`config.mk`:
```
export PLATFORM = ihp-sg13g2
export DESIGN_NAME = binop_sequencer
export DESIGN_NICKNAME = d
export VERILOG_FILES = /design/src/rtl/binop_sequencer_pkg.sv /design/src/rtl/binop_sequencer_decode.sv /design/src/rtl/binop_sequencer.sv
export SDC_FILE = /design/constraint.sdc
export NUM_CORES = 1
export LEC_CHECK = 0
export BUFFER_PORTS_ARGS = -buffer_cell sg13g2_buf_2
export CORE_UTILIZATION = 30
export CTS_BUF_LIST = sg13g2_buf_8
export CTS_CLUSTER_SIZE = 8
export DETAILED_ROUTE_END_ITERATION = 8
export GPL_TIMING_DRIVEN = 0
export SYNTH_ARGS = -nofsm -noshare
export SYNTH_HDL_FRONTEND = slang
export SYNTH_SLANG_ARGS = --single-unit
```
`constraint.sdc`:
```
create_clock -name clk -period 2.9 [get_ports clk]
set_input_delay 0.29 -clock clk [delete_from_list [all_inputs] [get_ports clk]]
set_output_delay 0.29 -clock clk [all_outputs]
set_load 0.02 [all_outputs]
```
`src/rtl/binop_sequencer_pkg.sv`:
```
// Shared definitions for the binary-op sequencer: value type codes, trap
// codes, opcode range bounds, FSM state encoding and the decode record.
package binop_sequencer_pkg;

    // Operand-stack value type codes
    localparam logic [1:0] TYPE_I32 = 2'd0;
    localparam logic [1:0] TYPE_I64 = 2'd1;
    localparam logic [1:0] TYPE_F32 = 2'd2;
    localparam logic [1:0] TYPE_F64 = 2'd3;

    // CPU trap codes
    localparam logic [3:0] TRAP_NONE      = 4'd0;
    localparam logic [3:0] TRAP_UNDERFLOW = 4'd1;
    localparam logic [3:0] TRAP_TYPE      = 4'd2;
    localparam logic [3:0] TRAP_ILLEGAL   = 4'd3;
    localparam logic [3:0] TRAP_DIVZERO   = 4'd4;

    // Opcode ranges: compares first, then arithmetic
    localparam logic [7:0] OP_CMP_LO     = 8'h46;
    localparam logic [7:0] OP_CMP_HI     = 8'h66;
    localparam logic [7:0] OP_I32_CMP_LO = 8'h46;
    localparam logic [7:0] OP_I32_CMP_HI = 8'h4F;
    localparam logic [7:0] OP_I64_CMP_LO = 8'h51;
    localparam logic [7:0] OP_I64_CMP_HI = 8'h5A;
    localparam logic [7:0] OP_F32_CMP_LO = 8'h5B;
    localparam logic [7:0] OP_F32_CMP_HI = 8'h60;
    localparam logic [7:0] OP_F64_CMP_LO = 8'h61;
    localparam logic [7:0] OP_F64_CMP_HI = 8'h66;
    localparam logic [7:0] OP_I32_ARI_LO = 8'h6A;
    localparam logic [7:0] OP_I32_ARI_HI = 8'h78;
    localparam logic [7:0] OP_I64_ARI_LO = 8'h7C;
    localparam logic [7:0] OP_I64_ARI_HI = 8'h8A;
    localparam logic [7:0] OP_F32_ARI_LO = 8'h92;
    localparam logic [7:0] OP_F32_ARI_HI = 8'h98;
    localparam logic [7:0] OP_F64_ARI_LO = 8'hA0;
    localparam logic [7:0] OP_F64_ARI_HI = 8'hA6;
    localparam logic [7:0] OP_I32_DIV_LO = 8'h6D;
    localparam logic [7:0] OP_I32_DIV_HI = 8'h70;
    localparam logic [7:0] OP_I64_DIV_LO = 8'h7F;
    localparam logic [7:0] OP_I64_DIV_HI = 8'h82;

    typedef enum logic [2:0] {
        S_IDLE  = 3'd0,
        S_POP_B = 3'd1,
        S_POP_A = 3'd2,
        S_EXEC  = 3'd3,
        S_WAIT  = 3'd4,
        S_PUSH  = 3'd5,
        S_TRAP  = 3'd6
    } state_e;

    typedef struct packed {
        logic       legal;
        logic [1:0] opnd_type;
        logic [1:0] res_type;
        logic       is_div;
    } decode_t;

    function automatic logic in_range(input logic [7:0] op, input logic [7:0] lo,
                                      input logic [7:0] hi);
        return (op >= lo) && (op <= hi);
    endfunction

endpackage

```
`src/rtl/binop_sequencer_decode.sv`:
```
// Combinational opcode classifier: legality, operand type, result type and
// whether the opcode is an integer divide/remainder.
module binop_sequencer_decode
    import binop_sequencer_pkg::*;
(
    input  logic [7:0] opcode_i,
    output decode_t    dec_o
);

    // Classify the opcode by range; compares always produce an i32 flag
    always_comb begin
        dec_o = '0;
        if (in_range(opcode_i, OP_I32_CMP_LO, OP_I32_CMP_HI) ||
            in_range(opcode_i, OP_I32_ARI_LO, OP_I32_ARI_HI)) begin
            dec_o.legal     = 1'b1;
            dec_o.opnd_type = TYPE_I32;
        end else if (in_range(opcode_i, OP_I64_CMP_LO, OP_I64_CMP_HI) ||
                     in_range(opcode_i, OP_I64_ARI_LO, OP_I64_ARI_HI)) begin
            dec_o.legal     = 1'b1;
            dec_o.opnd_type = TYPE_I64;
        end else if (in_range(opcode_i, OP_F32_CMP_LO, OP_F32_CMP_HI) ||
                     in_range(opcode_i, OP_F32_ARI_LO, OP_F32_ARI_HI)) begin
            dec_o.legal     = 1'b1;
            dec_o.opnd_type = TYPE_F32;
        end else if (in_range(opcode_i, OP_F64_CMP_LO, OP_F64_CMP_HI) ||
                     in_range(opcode_i, OP_F64_ARI_LO, OP_F64_ARI_HI)) begin
            dec_o.legal     = 1'b1;
            dec_o.opnd_type = TYPE_F64;
        end
        dec_o.res_type = in_range(opcode_i, OP_CMP_LO, OP_CMP_HI) ? TYPE_I32 : dec_o.opnd_type;
        dec_o.is_div   = in_range(opcode_i, OP_I32_DIV_LO, OP_I32_DIV_HI) ||
                         in_range(opcode_i, OP_I64_DIV_LO, OP_I64_DIV_HI);
    end

endmodule

```
`src/rtl/binop_sequencer.sv`:
```
// Sequences one WebAssembly binary numeric/compare instruction:
// pop b, pop a, type-check, issue ALU, wait for result, push typed result.
// Any fault parks the FSM in TRAP with a sticky code until reset.
// Optional feature macro: BINOP_DIVZERO_TRAP_EN (trap integer div/rem by zero
// in EXEC instead of issuing the ALU).
// Handshake: start is a one-cycle strobe honoured only in IDLE; alu_start is a
// one-cycle issue strobe and alu_done a one-cycle completion strobe that is only
// looked at in WAIT; stack_pop/stack_push act at the clock edge ending the cycle
// in which they are high and are never high together.
module binop_sequencer
    import binop_sequencer_pkg::*;
#(
    parameter int STACK_ADDR = 8
) (
    input  logic                  clk,
    input  logic                  reset,
    input  logic                  start,
    input  logic [7:0]            opcode,
    output logic                  busy,
    output logic                  done,
    output logic [3:0]            trap,
    input  logic [STACK_ADDR:0]   stack_depth,
    input  logic [63:0]           stack_top,
    input  logic [1:0]            stack_top_type,
    output logic                  stack_pop,
    output logic                  stack_push,
    output logic [63:0]           stack_push_data,
    output logic [1:0]            stack_push_type,
    output logic                  alu_start,
    output logic [7:0]            alu_op,
    output logic [63:0]           alu_a,
    output logic [63:0]           alu_b,
    input  logic                  alu_done,
    input  logic [63:0]           alu_result,
    output state_e                dbg_state
);

    state_e      state_q, state_d;
    logic [7:0]  op_q, op_d;
    logic [63:0] a_q, a_d;
    logic [63:0] b_q, b_d;
    logic [63:0] res_q, res_d;
    logic [3:0]  trap_q, trap_d;
    logic [1:0]  opnd_type_q, opnd_type_d;
    logic [1:0]  res_type_q, res_type_d;
    logic        is_div_q, is_div_d;
    decode_t     dec;

    binop_sequencer_decode u_decode (
        .opcode_i (opcode),
        .dec_o    (dec)
    );

    // State and datapath registers; reset wins over every state
    always_ff @(posedge clk) begin
        if (reset) begin
            state_q     <= S_IDLE;
            op_q        <= '0;
            a_q         <= '0;
            b_q         <= '0;
            res_q       <= '0;
            trap_q      <= TRAP_NONE;
            opnd_type_q <= TYPE_I32;
            res_type_q  <= TYPE_I32;
            is_div_q    <= 1'b0;
        end else begin
            state_q     <= state_d;
            op_q        <= op_d;
            a_q         <= a_d;
            b_q         <= b_d;
            res_q       <= res_d;
            trap_q      <= trap_d;
            opnd_type_q <= opnd_type_d;
            res_type_q  <= res_type_d;
            is_div_q    <= is_div_d;
        end
    end

    // Next-state logic and per-state strobes
    always_comb begin
        state_d     = state_q;
        op_d        = op_q;
        a_d         = a_q;
        b_d         = b_q;
        res_d       = res_q;
        trap_d      = trap_q;
        opnd_type_d = opnd_type_q;
        res_type_d  = res_type_q;
        is_div_d    = is_div_q;
        busy        = 1'b0;
        done        = 1'b0;
        stack_pop   = 1'b0;
        stack_push  = 1'b0;
        alu_start   = 1'b0;

        case (state_q)
            S_IDLE: begin
                if (start) begin
                    if (!dec.legal) begin
                        trap_d  = TRAP_ILLEGAL;
                        state_d = S_TRAP;
                    end else if (stack_depth < (STACK_ADDR+1)'(2)) begin
                        trap_d  = TRAP_UNDERFLOW;
                        state_d = S_TRAP;
                    end else begin
                        op_d        = opcode;
                        opnd_type_d = dec.opnd_type;
                        res_type_d  = dec.res_type;
                        is_div_d    = dec.is_div;
                        state_d     = S_POP_B;
                    end
                end
            end
            S_POP_B: begin
                busy      = 1'b1;
                stack_pop = 1'b1;
                b_d       = stack_top;
                if (stack_top_type != opnd_type_q) begin
                    trap_d  = TRAP_TYPE;
                    state_d = S_TRAP;
                end else begin
                    state_d = S_POP_A;
                end
            end
            S_POP_A: begin
                busy      = 1'b1;
                stack_pop = 1'b1;
                a_d       = stack_top;
                if (stack_top_type != opnd_type_q) begin
                    trap_d  = TRAP_TYPE;
                    state_d = S_TRAP;
                end else begin
                    state_d = S_EXEC;
                end
            end
            S_EXEC: begin
                busy = 1'b1;
`ifdef BINOP_DIVZERO_TRAP_EN
                // i32 divisors only look at the low word
                if (is_div_q && ((opnd_type_q == TYPE_I32) ? (b_q[31:0] == 32'd0)
                                                           : (b_q == 64'd0))) begin
                    trap_d  = TRAP_DIVZERO;
                    state_d = S_TRAP;
                end else begin
                    alu_start = 1'b1;
                    state_d   = S_WAIT;
                end
`else
                alu_start = 1'b1;
                state_d   = S_WAIT;
`endif
            end
            S_WAIT: begin
                busy = 1'b1;
                if (alu_done) begin
                    // Narrow results are zero-extended into the 64-bit stack slot
                    if ((res_type_q == TYPE_I32) || (res_type_q == TYPE_F32)) begin
                        res_d = {32'd0, alu_result[31:0]};
                    end else begin
                        res_d = alu_result;
                    end
                    state_d = S_PUSH;
                end
            end
            S_PUSH: begin
                busy       = 1'b1;
                stack_push = 1'b1;
                done       = 1'b1;
                state_d    = S_IDLE;
            end
            S_TRAP: begin
                state_d = S_TRAP;
            end
            default: begin
                state_d = S_IDLE;
            end
        endcase
    end

    assign trap            = trap_q;
    assign alu_op          = op_q;
    assign alu_a           = a_q;
    assign alu_b           = b_q;
    assign stack_push_data = res_q;
    assign stack_push_type = res_type_q;
    assign dbg_state       = state_q;

endmodule

```
Word level (Yosys, flattened, before mapping)

Cells that the tools add are included.

Mux-type cells: 22
Order comparisons: 17
Bitwise gates (word level): 1
Reduce and logical (&&, ||, !) cells: 23
Eq/ne operators: 12

Operators by type and width:

| kind                                                               | count |
|---|---|
| 2-to-1 mux 64 bit                                                  | 1 |
| greater-or-equal comparator 8 x 7 -> 1 bit (second input constant) | 6 |
| <= comparator 8 x 7 -> 1 bit (second input constant)               | 5 |
| 2-to-1 mux 3 bit                                                   | 10 |
| <= comparator 8 bit (second input constant)                        | 3 |
| case mux 3 bit (6 select lines)                                    | 1 |
| greater-or-equal comparator 8 bit (second input constant)          | 2 |
| 2-to-1 mux 4 bit                                                   | 4 |
| equality test 3 bit (second input constant)                        | 3 |
| logical AND 1 bit                                                  | 9 |
| less-than comparator 9 x 2 -> 1 bit (second input constant)        | 1 |
| case mux 4 bit (2 select lines)                                    | 1 |
| AND reduction 4 bit                                                | 2 |
| equality test 3 x 2 -> 1 bit (second input constant)               | 2 |
| logical OR 1 bit                                                   | 5 |
| OR reduction 5 bit                                                 | 1 |
| 2-to-1 mux 1 bit                                                   | 4 |
| != test 2 bit (second input constant)                              | 2 |
| AND reduction 2 bit                                                | 2 |
| equality test 3 x 1 -> 1 bit (second input constant)               | 1 |
| zero test 3 bit                                                    | 1 |
| != test 3 bit (second input constant)                              | 1 |
| equality test 2 bit (second input constant)                        | 1 |
| zero test 2 bit                                                    | 1 |
| other kinds (6)                                                    | 6 |

Register bits: 211
Output and inout port bits: 214
Word-level logic and storage cells: 83

Depth between registers and ports, before layout

Gate-level depths: netlist of the first run.

Word-level depth: 10
Gate-level depth with buffers: 8

Hierarchy

Synthesis of the first run repeated with hierarchy kept, for this count alone.

Cells, all modules: 1024
Area, all modules: 17450.7 sq um

Modules (own cells, without submodules):

| module                 | cells each | seq. area each (sq um) | instances | area each (sq um) |
|---|---|---|---|---|
| binop_sequencer        | 963        | 10238.7                | 1         | 16853.9 |
| binop_sequencer_decode | 61         | 0.0                    | 1         | 596.8 |

Worst setup path after synthesis of the first run

Ideal clock, no wire load.

Path kind: in2reg
Start: in opcode[3]
End: reg op_q[6] (netlist: alu_op[6])
Setup time: 0.118 ns
Slack: 1.610 ns
Buffers on the path: 2
Stages on the path: 8
Arrival time: 1.172 ns
Path through: buf_16 or4_1 nand3_1 a221oi_1 nor3_2 a21oi_2 buf_8 mux2_1

Longest elaborated chain between the ends: 8

Ends and longest elaborated chain:

| item                                                               | RTL line                     | RTL |
|---|---|---|
| from (decl)                                                        | binop_sequencer.sv:18        | `input logic [7:0] opcode,` |
| greater-or-equal comparator 8 x 7 -> 1 bit (tied with other cells) | binop_sequencer_pkg.sv:61    | `return (op >= lo) && (op <= hi);` |
| logical AND 1 bit                                                  | binop_sequencer_pkg.sv:61    |  |
| logical OR 1 bit                                                   | binop_sequencer_decode.sv:25 | `end else if (in_range(opcode_i, OP_F64_CMP_LO, OP_F64_CMP_HI) \|\|` |
| 2-to-1 mux 3 bit                                                   | binop_sequencer_decode.sv:25 |  |
| 2-to-1 mux 3 bit                                                   | binop_sequencer_decode.sv:21 | `end else if (in_range(opcode_i, OP_F32_CMP_LO, OP_F32_CMP_HI) \|\|` |
| 2-to-1 mux 3 bit                                                   | binop_sequencer_decode.sv:17 | `end else if (in_range(opcode_i, OP_I64_CMP_LO, OP_I64_CMP_HI) \|\|` |
| 2-to-1 mux 3 bit *                                                 | binop_sequencer_decode.sv:13 | `if (in_range(opcode_i, OP_I32_CMP_LO, OP_I32_CMP_HI) \|\|` |
| AND reduction 4 bit (no line) *                                    | --                           |  |
| to (signal assigned)                                               | binop_sequencer.sv:68        | `op_q <= op_d;` |
| to (decl)                                                          | binop_sequencer.sv:39        | `logic [7:0] op_q, op_d;` |

Every way passes the cells marked *; elsewhere a longest branch is shown, timed or not.
A chain may end at the register's enable or synchronous reset.

Worst setup path in the final report of the first run

Start: reg state_q[0] (netlist: dbg_state[0])
End: out stack_pop

Longest elaborated chain between the ends: 3

Ends and longest elaborated chain:

| item                                                                                | RTL line              | RTL |
|---|---|---|
| from (decl)                                                                         | binop_sequencer.sv:38 | `state_e state_q, state_d;` |
| from (signal assigned)                                                              | binop_sequencer.sv:67 | `state_q <= state_d;` |
| equality test 3 x 2 -> 1 bit / equality test 3 x 1 -> 1 bit (equally long branches) | binop_sequencer.sv:96 | `case (state_q)` |
| OR reduction 2 bit (no line) *                                                      | --                    |  |
| 2-to-1 mux 1 bit *                                                                  | binop_sequencer.sv:96 |  |
| to (decl)                                                                           | binop_sequencer.sv:25 | `output logic stack_pop,` |

Marks and branches as above.

==> results of run 1 <==
cell usage in the layout, fill, tap and decap left out:
cell,synthesis,layout
buf_2,8,364
nand2_1,363,363
dfrbpq_1,209,209
tiehi,1,209
a21oi_1,202,202
buf_1,68,145
nand3_1,37,37
buf_8,2,35
nor2b_1,20,20
nor2_1,15,15
o21ai_1,12,12
mux2_1,10,10
nand2b_1,9,9
nor3_1,8,8
and2_1,5,5
buf_4,4,4
inv_1,4,4
or2_1,4,4
nand3b_1,4,4
nor4_1,4,4
a221oi_1,3,3
a21oi_2,2,2
or3_1,2,2
and3_1,2,2
a22oi_1,2,2
nor3_2,2,2
xor2_1,2,2
a21o_1,2,2
tielo,1,2
buf_16,1,1
nor2b_2,1,1
and4_1,1,1
or4_1,1,1
or3_2,1,1
inv_4,0,1
inv_2,0,1
worst max-delay path, cell delays in order (launching register included):
cell and delay [ns]:
dfrbpq_1 0.20, buf_4 0.10, buf_1 0.15, inv_1 0.16, nor2_1 0.11, nand2b_1 0.09
buf_2 0.11, buf_1 0.18, buf_1 0.16, buf_1 0.21, nand2_1 0.07, buf_2 0.12
how the worst max path moves through the flow:
stage | to | start | depth (start not counted)
after global routing | stack_pop | dbg_state[0] | 10
final | stack_pop | dbg_state[0] | 11
after floorplan | alu_op[6] | opcode[3] | 8
after CTS | stack_pop | dbg_state[0] | 11
after detailed placement | stack_pop | dbg_state[0] | 10
after global placement | stack_pop | dbg_state[0] | 7
power by group through the flow:
stage	sequential (mW)	combinational, mW	clock, mW
6_report	4.64	1.88	1.61
2_1_floorplan	4.89	0.758	0
3_5_place_dp	4.68	1.90	0
4_1_cts	4.64	1.90	1.64
3_3_place_gp	4.67	1.75	0
5_1_grt	4.67	2.08	1.75
area by class of cell:
cell class | count | area [sq um] | area share [%]
clock inverters | 2 | 18.1 | 0.0786
clock buffers | 33 | 778 | 3.37
repair buffers | 433 | 3790 | 16.4
plain buffers | 83 | 717 | 3.10
multi-input cells | 714 | 6000 | 26.0
flip-flops and latches | 209 | 10200 | 44.3
tie cells | 211 | 1530 | 6.63
inverters | 4 | 21.8 | 0.0943
sequential cells by signal (all words and copies together), names as in the netlist:
name	cells
stack_push_type	2
alu_op	8
stack_push_data	64
dbg_state	3
alu_a	64
alu_b	64
trap	2
opnd_type_q	2
layer usage:
metal	up-vias	GRT usage, %
Metal4	0	0.104
Metal5	-	0
Metal1	4655	-
Metal2	4059	21.1
Metal3	126	13.9
cell families (layout without fill, tap and decap cells):
logic type / after synthesis / in the layout
simple gates: 479 / 479
compound gates: 223 / 223
flops: 209 / 209
buf+inv: 87 / 555
mux: 10 / 10
other cells: 2 / 211
xor+xnor: 2 / 2
==> run metrics, run 1 <==
Detail Route Antenna Nets 0; worst hold path depth 3; pin count of the biggest net entering global routing 9; main combinational cell family by area after synthesis simple AND/OR/NAND/NOR gates; Initial DRC Count approximately 490; Synth Area per Inst 16.8 sq um; share of the core filled with cells 41.5%; Distinct cells, synth 34; Worst-Skew Late Latency about 0.28 ns; Vias approximately 8800; origin of the critical flop-to-flop path dbg_state[0]; Slew Viols, Final 0; P&R area growth vs syn 35.9%; Final period util 76.7%; Inserted Clock Buffers 32; tap cells 0; static leakage 2120 nW; CTS tree built; synth top area cells dfrbpq_1, nand2_1, a21oi_1, buf_1, nand3_1; Clk network pwr share around 20%; Rows 62; DRC Markers 0; RD Place Congestion around 0.55; Worst R2R Setup Slack between 1 and 1.5 ns; setup_tns 0 ns; Final setup viols 0; highest clock rate 449 MHz; RSZ-0062 raised after global routing false; Buffers on Ports roughly 360; Tmin final roughly 2.2 ns; Die W about 270 um; DIE AREA 74500 sq um; Sinks on Clock Net 209; total wire length 50.6 mm; Post-CTS Setup Repair Bufs 0; IO Pins approximately 370; worst clock skew 0.00748 ns; CTS Buffer Depth 3; top routing layer in use Metal4; xor/xnor cell area share of the yosys netlist 0.171%; sw frac between 20% and 30%; min-delay worst type input port to register; crit start category register; ANT cells 0; Setup crit end kind output port; Setup WS post-layout 0.674 ns; Yosys warnings 1; NumNets Final 1839; gr usage total 8.59%; mux share of post-synthesis cell area 1.07%; simple-gate share of the synthesized area between 20% and 30%; RR Endpoint alu_b[56]; vias in the first global route around 9300; wl on Metal2 27.1 mm; Most used DFF post-synth dfrbpq_1; max-fanout violation count 0; hold buffers post-CTS 0; Starting Density between 30 and 40%; internal power 5.99 mW; count of final hold-check violations 0; antenna violations before repair 0; top cell type's share of synthesized area 60.3%; post-synthesis cell count about 1000; post-synthesis register bit count 209; DR pass1 iterations 6; most frequent cells after synthesis nand2_1, dfrbpq_1, a21oi_1; Max transition margin 87.7%; Min-Delay Endpoint stack_push_data[19]; Synth area leader dfrbpq_1; Hold Path Origin alu_result[19]; post-layout instance area 23100 sq um; post-cts sizing count 0; Metal3 wire length between 20 and 25 mm; WS Path Type register to output port; Max-cap violations 0; Sw Pwr roughly 2.1 mW; area of the core ~56000 sq um; Power Dens Cells 352 nW/um^2; CP arrival 1.94 ns; CTS H-tree lvls 2; post-synthesis compound-gate area fraction between 10% and 20%; filler cell count 3533; run status finished clean; gr ovfl total 0; Placed Area about 22000 sq um; most common cell in the netlist nand2_1; Die Y approximately 270 um; root buffer cell buf_8; Worst IR Drop VDD approximately 0.0039 V; Metal4 wire length 1.14 mm; Worst-Margin Slew between 0.3 and 0.4 ns; pre-CTS setup slack roughly 0.92 ns; vias per cell ~5.2; Flop pwr share 57.1%; Fin Hold WS 0.181 ns; Post-Layout Cell Count about 1700; Seq/Total Area, Yosys 60.3%; mapped cell area 17000 sq um; Reg clk slew, reported paths 0.03 ns; WP data required 2.61 ns; first-pass GRT wire length 72.3 mm; share of cells above drive strength 1 24.4%; worst-case reg-to-reg path depth 10; Logic pwr share 23.1%; Placed Cells between 1500 and 2000; CP max FO 8; dpl hpwl 42.3 mm; total power draw 8.12 mW; WL/cell 30.0 um
Power figures use the tool's default switching activity.
==> run 2: changes to the inputs <==
==> constraint.sdc (replaced) <==
create_clock -name clk -period 2.1 [get_ports clk]
set_input_delay 0.21 -clock clk [delete_from_list [all_inputs] [get_ports clk]]
set_output_delay 0.21 -clock clk [all_outputs]
set_load 0.02 [all_outputs]
==> run metrics, run 2 (same netlist as run 1, synthesis figures left out) <==
run status finished clean; commonest cells after routing, fill and taps aside buf_2, nand2_1, dfrbpq_1, tiehi, a21oi_1; DIE AREA 74500 sq um; count of final hold-check violations 0; Placed Area 22300 sq um; antenna violations before repair 0; min-delay worst type input port to register; worst setup path end stack_pop; RR Endpoint alu_b[56]; GRT Metal2 Usage 21.1%; Vias 8840; DR pass1 iterations 5; first-pass GRT wire length 72.3 mm; Worst-Skew Late Latency 0.28 ns; Die Y between 200 and 300 um; CTS Buffer Depth 3; Worst Setup SP dbg_state[0]; origin of the critical flop-to-flop path dbg_state[0]; post-layout instance area 23100 sq um; worst clock skew between 0.006 and 0.007 ns; Die W roughly 270 um; CTS tree built; dpl hpwl approximately 42 mm; CP bufs+invs 8; WL/cell between 20 and 30 um; GR Util Metal4 0.104%; Worst R2R Setup Slack 0.35 ns; gr ovfl total 0; Initial DRC Count 439; highest clock rate 523 MHz; Post-CTS Setup Repair Bufs 0; Final period util 91.1%; cell breakdown of the critical path buf_4 > buf_2 > inv_2 > nor2_1 > nand2b_1 > buf_2 > buf_2 > buf_1 > buf_2 > nand2_1 > buf_2; Final setup viols 0; Sinks on Clock Net 209; Power Dens Cells 486 nW/um^2; max-fanout violation count 0; grt Metal3 use 13.9%; setup_tns 0 ns; pin count of the biggest net entering global routing 9; share of cells above drive strength 1 24.8%; Max-cap violations 0; vias per cell 5.23; CP arrival 1.70 ns; area of the core 55700 sq um; WS Path Type register to output port; hold buffers post-CTS 0; P&R area growth vs syn 36.0%; RSZ-0062 raised after global routing false; Worst IR Drop VDD 0.00534 V; Buffers on Ports between 300 and 400; Rows 62; WP data required 1.89 ns; tap cells 0; most common cell after layout, fill and taps aside buf_2; Inserted Clock Buffers 32; filler cell count 3529; root buffer cell buf_8; worst hold path depth 3; worst-case reg-to-reg path depth 10; Slew Viols, Final 0; IO Pins 365; Max transition margin 87.5%; vias in the first global route 9270; Detail Route Antenna Nets 0; Levels on crit path 11; gr busiest metal Metal2; CP max FO 8; Tmin final 1.91 ns; Starting Density around 30%; slowest cell delay on critical path ~0.21 ns; crit start category register; DRC Markers 0; most used cell, CP buf_2; Setup crit end kind output port; Reg clk slew, reported paths 0.03 ns; RD Place Congestion 0.546; CTS H-tree lvls 2; share of the core filled with cells 41.5%; Worst-Margin Slew 0.313 ns; CP max stage cell dfrbpq_1; crit-path leading delay family buffers and inverters; gr usage total 8.59%; static leakage 2120 nW; NumNets Final 1839; ANT cells 0; total wire length 50.7 mm
==> run 2: layout make-up <==
| cell class | instances | area [sq um] | share of cell area [%] |
|---|---|---|---|
| Sequential cell | 209 | 10200 | 44.3 |
| Clock buffer | 33 | 778 | 3.37 |
| Buffer | 83 | 717 | 3.10 |
| Inverter | 4 | 23.6 | 0.102 |
| Timing Repair Buffer | 433 | 3800 | 16.5 |
| Clock inverter | 2 | 18.1 | 0.0785 |
| Tie cell | 211 | 1530 | 6.63 |
| Multi-Input combinational cell | 714 | 6000 | 26.0 |
==> run 2: worst register-to-register path: cells and delay by family (launching register included) <==
kind	cells	stage delay (ns)
DFF	1	0.21
buffers and inverters	7	1.12
AOI/OAI and AO/OA	1	0.08
and+or+nand+nor	2	0.20
==> run 2: per-layer routing <==
layer	wire [um]	vias to the layer above	part of all wire, %
Metal1	-	4656	-
Metal2	27100	4041	53
Metal3	22300	139	44
Metal4	1220	4	2.4
Metal5	54	-	0.11
==> run 2: where the power goes <==
part           internal (mW)  switching [mW]  total, mW
Clock                   1.17            1.05       2.22
Sequential              6.20           0.202       6.40
Combinational          0.918            1.69       2.60
==> run 2: worst min path at each step <==
stage,end,start
final,stack_push_data[19],alu_result[19]
after global routing,stack_push_data[20],alu_result[20]
after CTS,stack_push_data[21],alu_result[21]
after detailed placement,stack_push_data[39],stack_push_data[39]
after global placement,stack_push_data[57],stack_push_data[57]
after floorplan,opnd_type_q[0],opnd_type_q[0]
==> run 2: repair_timing <==
action,in CTS,in global routing
resized for setup,5,3
endpoints found under the setup margin,1,1
pin swaps,0,0
==> run 2: through the flow <==
stage / instances / hold WS [ns] / total power [mW] / worst slack, ns
final: 1689 / 0.101 / 11.2 / 0.187
after global routing: 1689 / 0.0641 / 11.8 / 0.00489
after CTS: 1689 / 0.0731 / 11.3 / 0.0586
after detailed placement: 1654 / 0.283 / 9.09 / 0.195
after global placement: 1577 / 0.282 / 8.87 / 0.613
after floorplan: 1221 / 0.291 / 7.80 / 0.890
==> run 3: changes to the inputs <==
--- a/config.mk
+++ b/config.mk
@@ -13,4 +13,5 @@
 export GPL_TIMING_DRIVEN = 0
 export SYNTH_ARGS = -nofsm -noshare
 export SYNTH_HDL_FRONTEND = slang
+export SYNTH_HIERARCHICAL = 1
 export SYNTH_SLANG_ARGS = --single-unit
==> run metrics, run 3 <==
total wire length 50.9 mm; crit start category register; Rows 63; Worst IR Drop VDD 0.0139 V; count of final hold-check violations 0; CTS Buffer Depth 3; vias per cell 5.30; Die Y 276 um; DRC Markers 0; tap cells 0; IO Pins 365; Vias 8982; CP arrival 1.66 ns; Initial DRC Count 476; share of cells above drive strength 1 27.4%; Final period util 88.8%; min-delay worst type input port to register; gr usage total 8.60%; DIE AREA 75900 sq um; highest clock rate ~540 MHz; Starting Density 30.4%; dpl hpwl 43.1 mm; RD Place Congestion 0.600; DR pass1 iterations 4; RR Endpoint alu_b[61]; Final setup viols 0; origin of the critical flop-to-flop path dbg_state[0]; Placed Area about 23000 sq um; Post-CTS Setup Repair Bufs 0; vias in the first global route 9387; Synth Area per Inst 17.1 sq um; commonest cells after routing, fill and taps aside buf_2, nand2_1, a21oi_1; Worst-Margin Slew 0.336 ns; Max transition margin 86.6%; most common cell after layout, fill and taps aside buf_2; Hold Path Origin alu_result[18]; NumNets Final roughly 1800; max-fanout violation count 0; mapped cell area approximately 17000 sq um; Metal3 wire length 24.5 mm; Worst-Skew Late Latency 0.28 ns; WS Path Type register to output port; Setup crit end kind output port; Reg clk slew, reported paths 0.04 ns; static leakage 2210 nW; Tmin final 1.87 ns; Slew Viols, Final 0; Worst R2R Setup Slack 0.27 ns; Max-cap violations 0; RSZ-0062 raised after global routing false; Sinks on Clock Net between 200 and 250; Yosys warnings 4; P&R area growth vs syn 35.4%; worst-case reg-to-reg path depth 11; post-layout instance area between 20000 and 25000 sq um; worst clock skew 0.0139 ns; CTS H-tree lvls 2; Detail Route Antenna Nets 0; pin count of the biggest net entering global routing 9; WP data required 1.89 ns; wl on Metal2 around 25 mm; area of the core 57200 sq um; run status finished clean; Buffers on Ports 359; WL/cell 30.0 um; CTS tree built; filler cell count 3638; CP max FO 8; first-pass GRT wire length 74.0 mm; gr ovfl total 0; Inserted Clock Buffers 32; setup_tns 0 ns; ANT cells 0; Power Dens Cells 416 nW/um^2; post-synthesis cell count 1015; root buffer cell buf_8; Min-Delay Endpoint stack_push_data[18]; worst hold path depth 3; Metal4 wire length 961 um; Die W between 200 and 300 um; share of the core filled with cells 41.1%; antenna violations before repair 0
==> run 3: what timing repair did <==
item	4_1_cts	5_1_grt
hold endpoints to repair	0	0
gates resized for setup	3	4
hold buffers	0	0
endpoints found under the setup margin	1	5
pin swaps	0	0
==> run 3: per-layer routing <==
layer	global-route usage (%)	part of all wire (%)
Metal3	14.9	48
Metal4	0	1.9
Metal5	0	0
Metal2	20.0	50
==> run 3: how the worst max path moves through the flow <==
| stage | slack (ns) | from | end |
|---|---|---|---|
| CTS | 0.02 | dbg_state[0] | stack_pop |
| floorplan | 0.71 | opcode[1] | trap[0] |
| global placement | 0.37 | opcode[1] | stack_push_type[0] |
| global route | 0.06 | dbg_state[0] | stack_pop |
| finish | 0.23 | dbg_state[2] | stack_pop |
| detailed placement | 0.05 | opcode[3] | stack_push_type[0] |
==> run 3: stage by stage <==
step	instances	worst slack, ns	hold slack (ns)	power (mW)
floorplan	1224	0.715	0.291	6.88
global placement	1583	0.368	0.282	7.53
detailed placement	1660	0.0545	0.286	7.65
CTS	1696	0.0249	0.0781	9.85
global route	1696	0.0637	0.0721	10.2
finish	1696	0.235	0.102	9.78
==> run 3: worst max-delay path, cell delays in order, from the launching register on <==
cell and delay (ns):
dfrbpq_1 0.24, buf_16 0.10, buf_1 0.17, nor2b_2 0.08
nand2_2 0.07, buf_4 0.12, buf_2 0.16, buf_4 0.14
buf_2 0.13, nand2_1 0.07, buf_2 0.11
==> run 3: where the power goes <==
group          total, mW  internal (mW)  switching [mW]
registers           5.91           5.80           0.109
clock network       2.20           1.17            1.04
logic               1.67          0.665            1.00
total               9.78           7.63            2.15
==> run 3: cell type report <==
cell class	instances	area [sq um]	share of cell area [%]
clock inverter	3	23.6	0.100
clock buffer	33	778	3.31
sequential	209	10200	43.5
buffer	87	1190	5.05
tie	211	1530	6.51
timing repair buffer	436	3820	16.3
inverter	12	65.3	0.278
multi-input combinational	705	5860	24.9
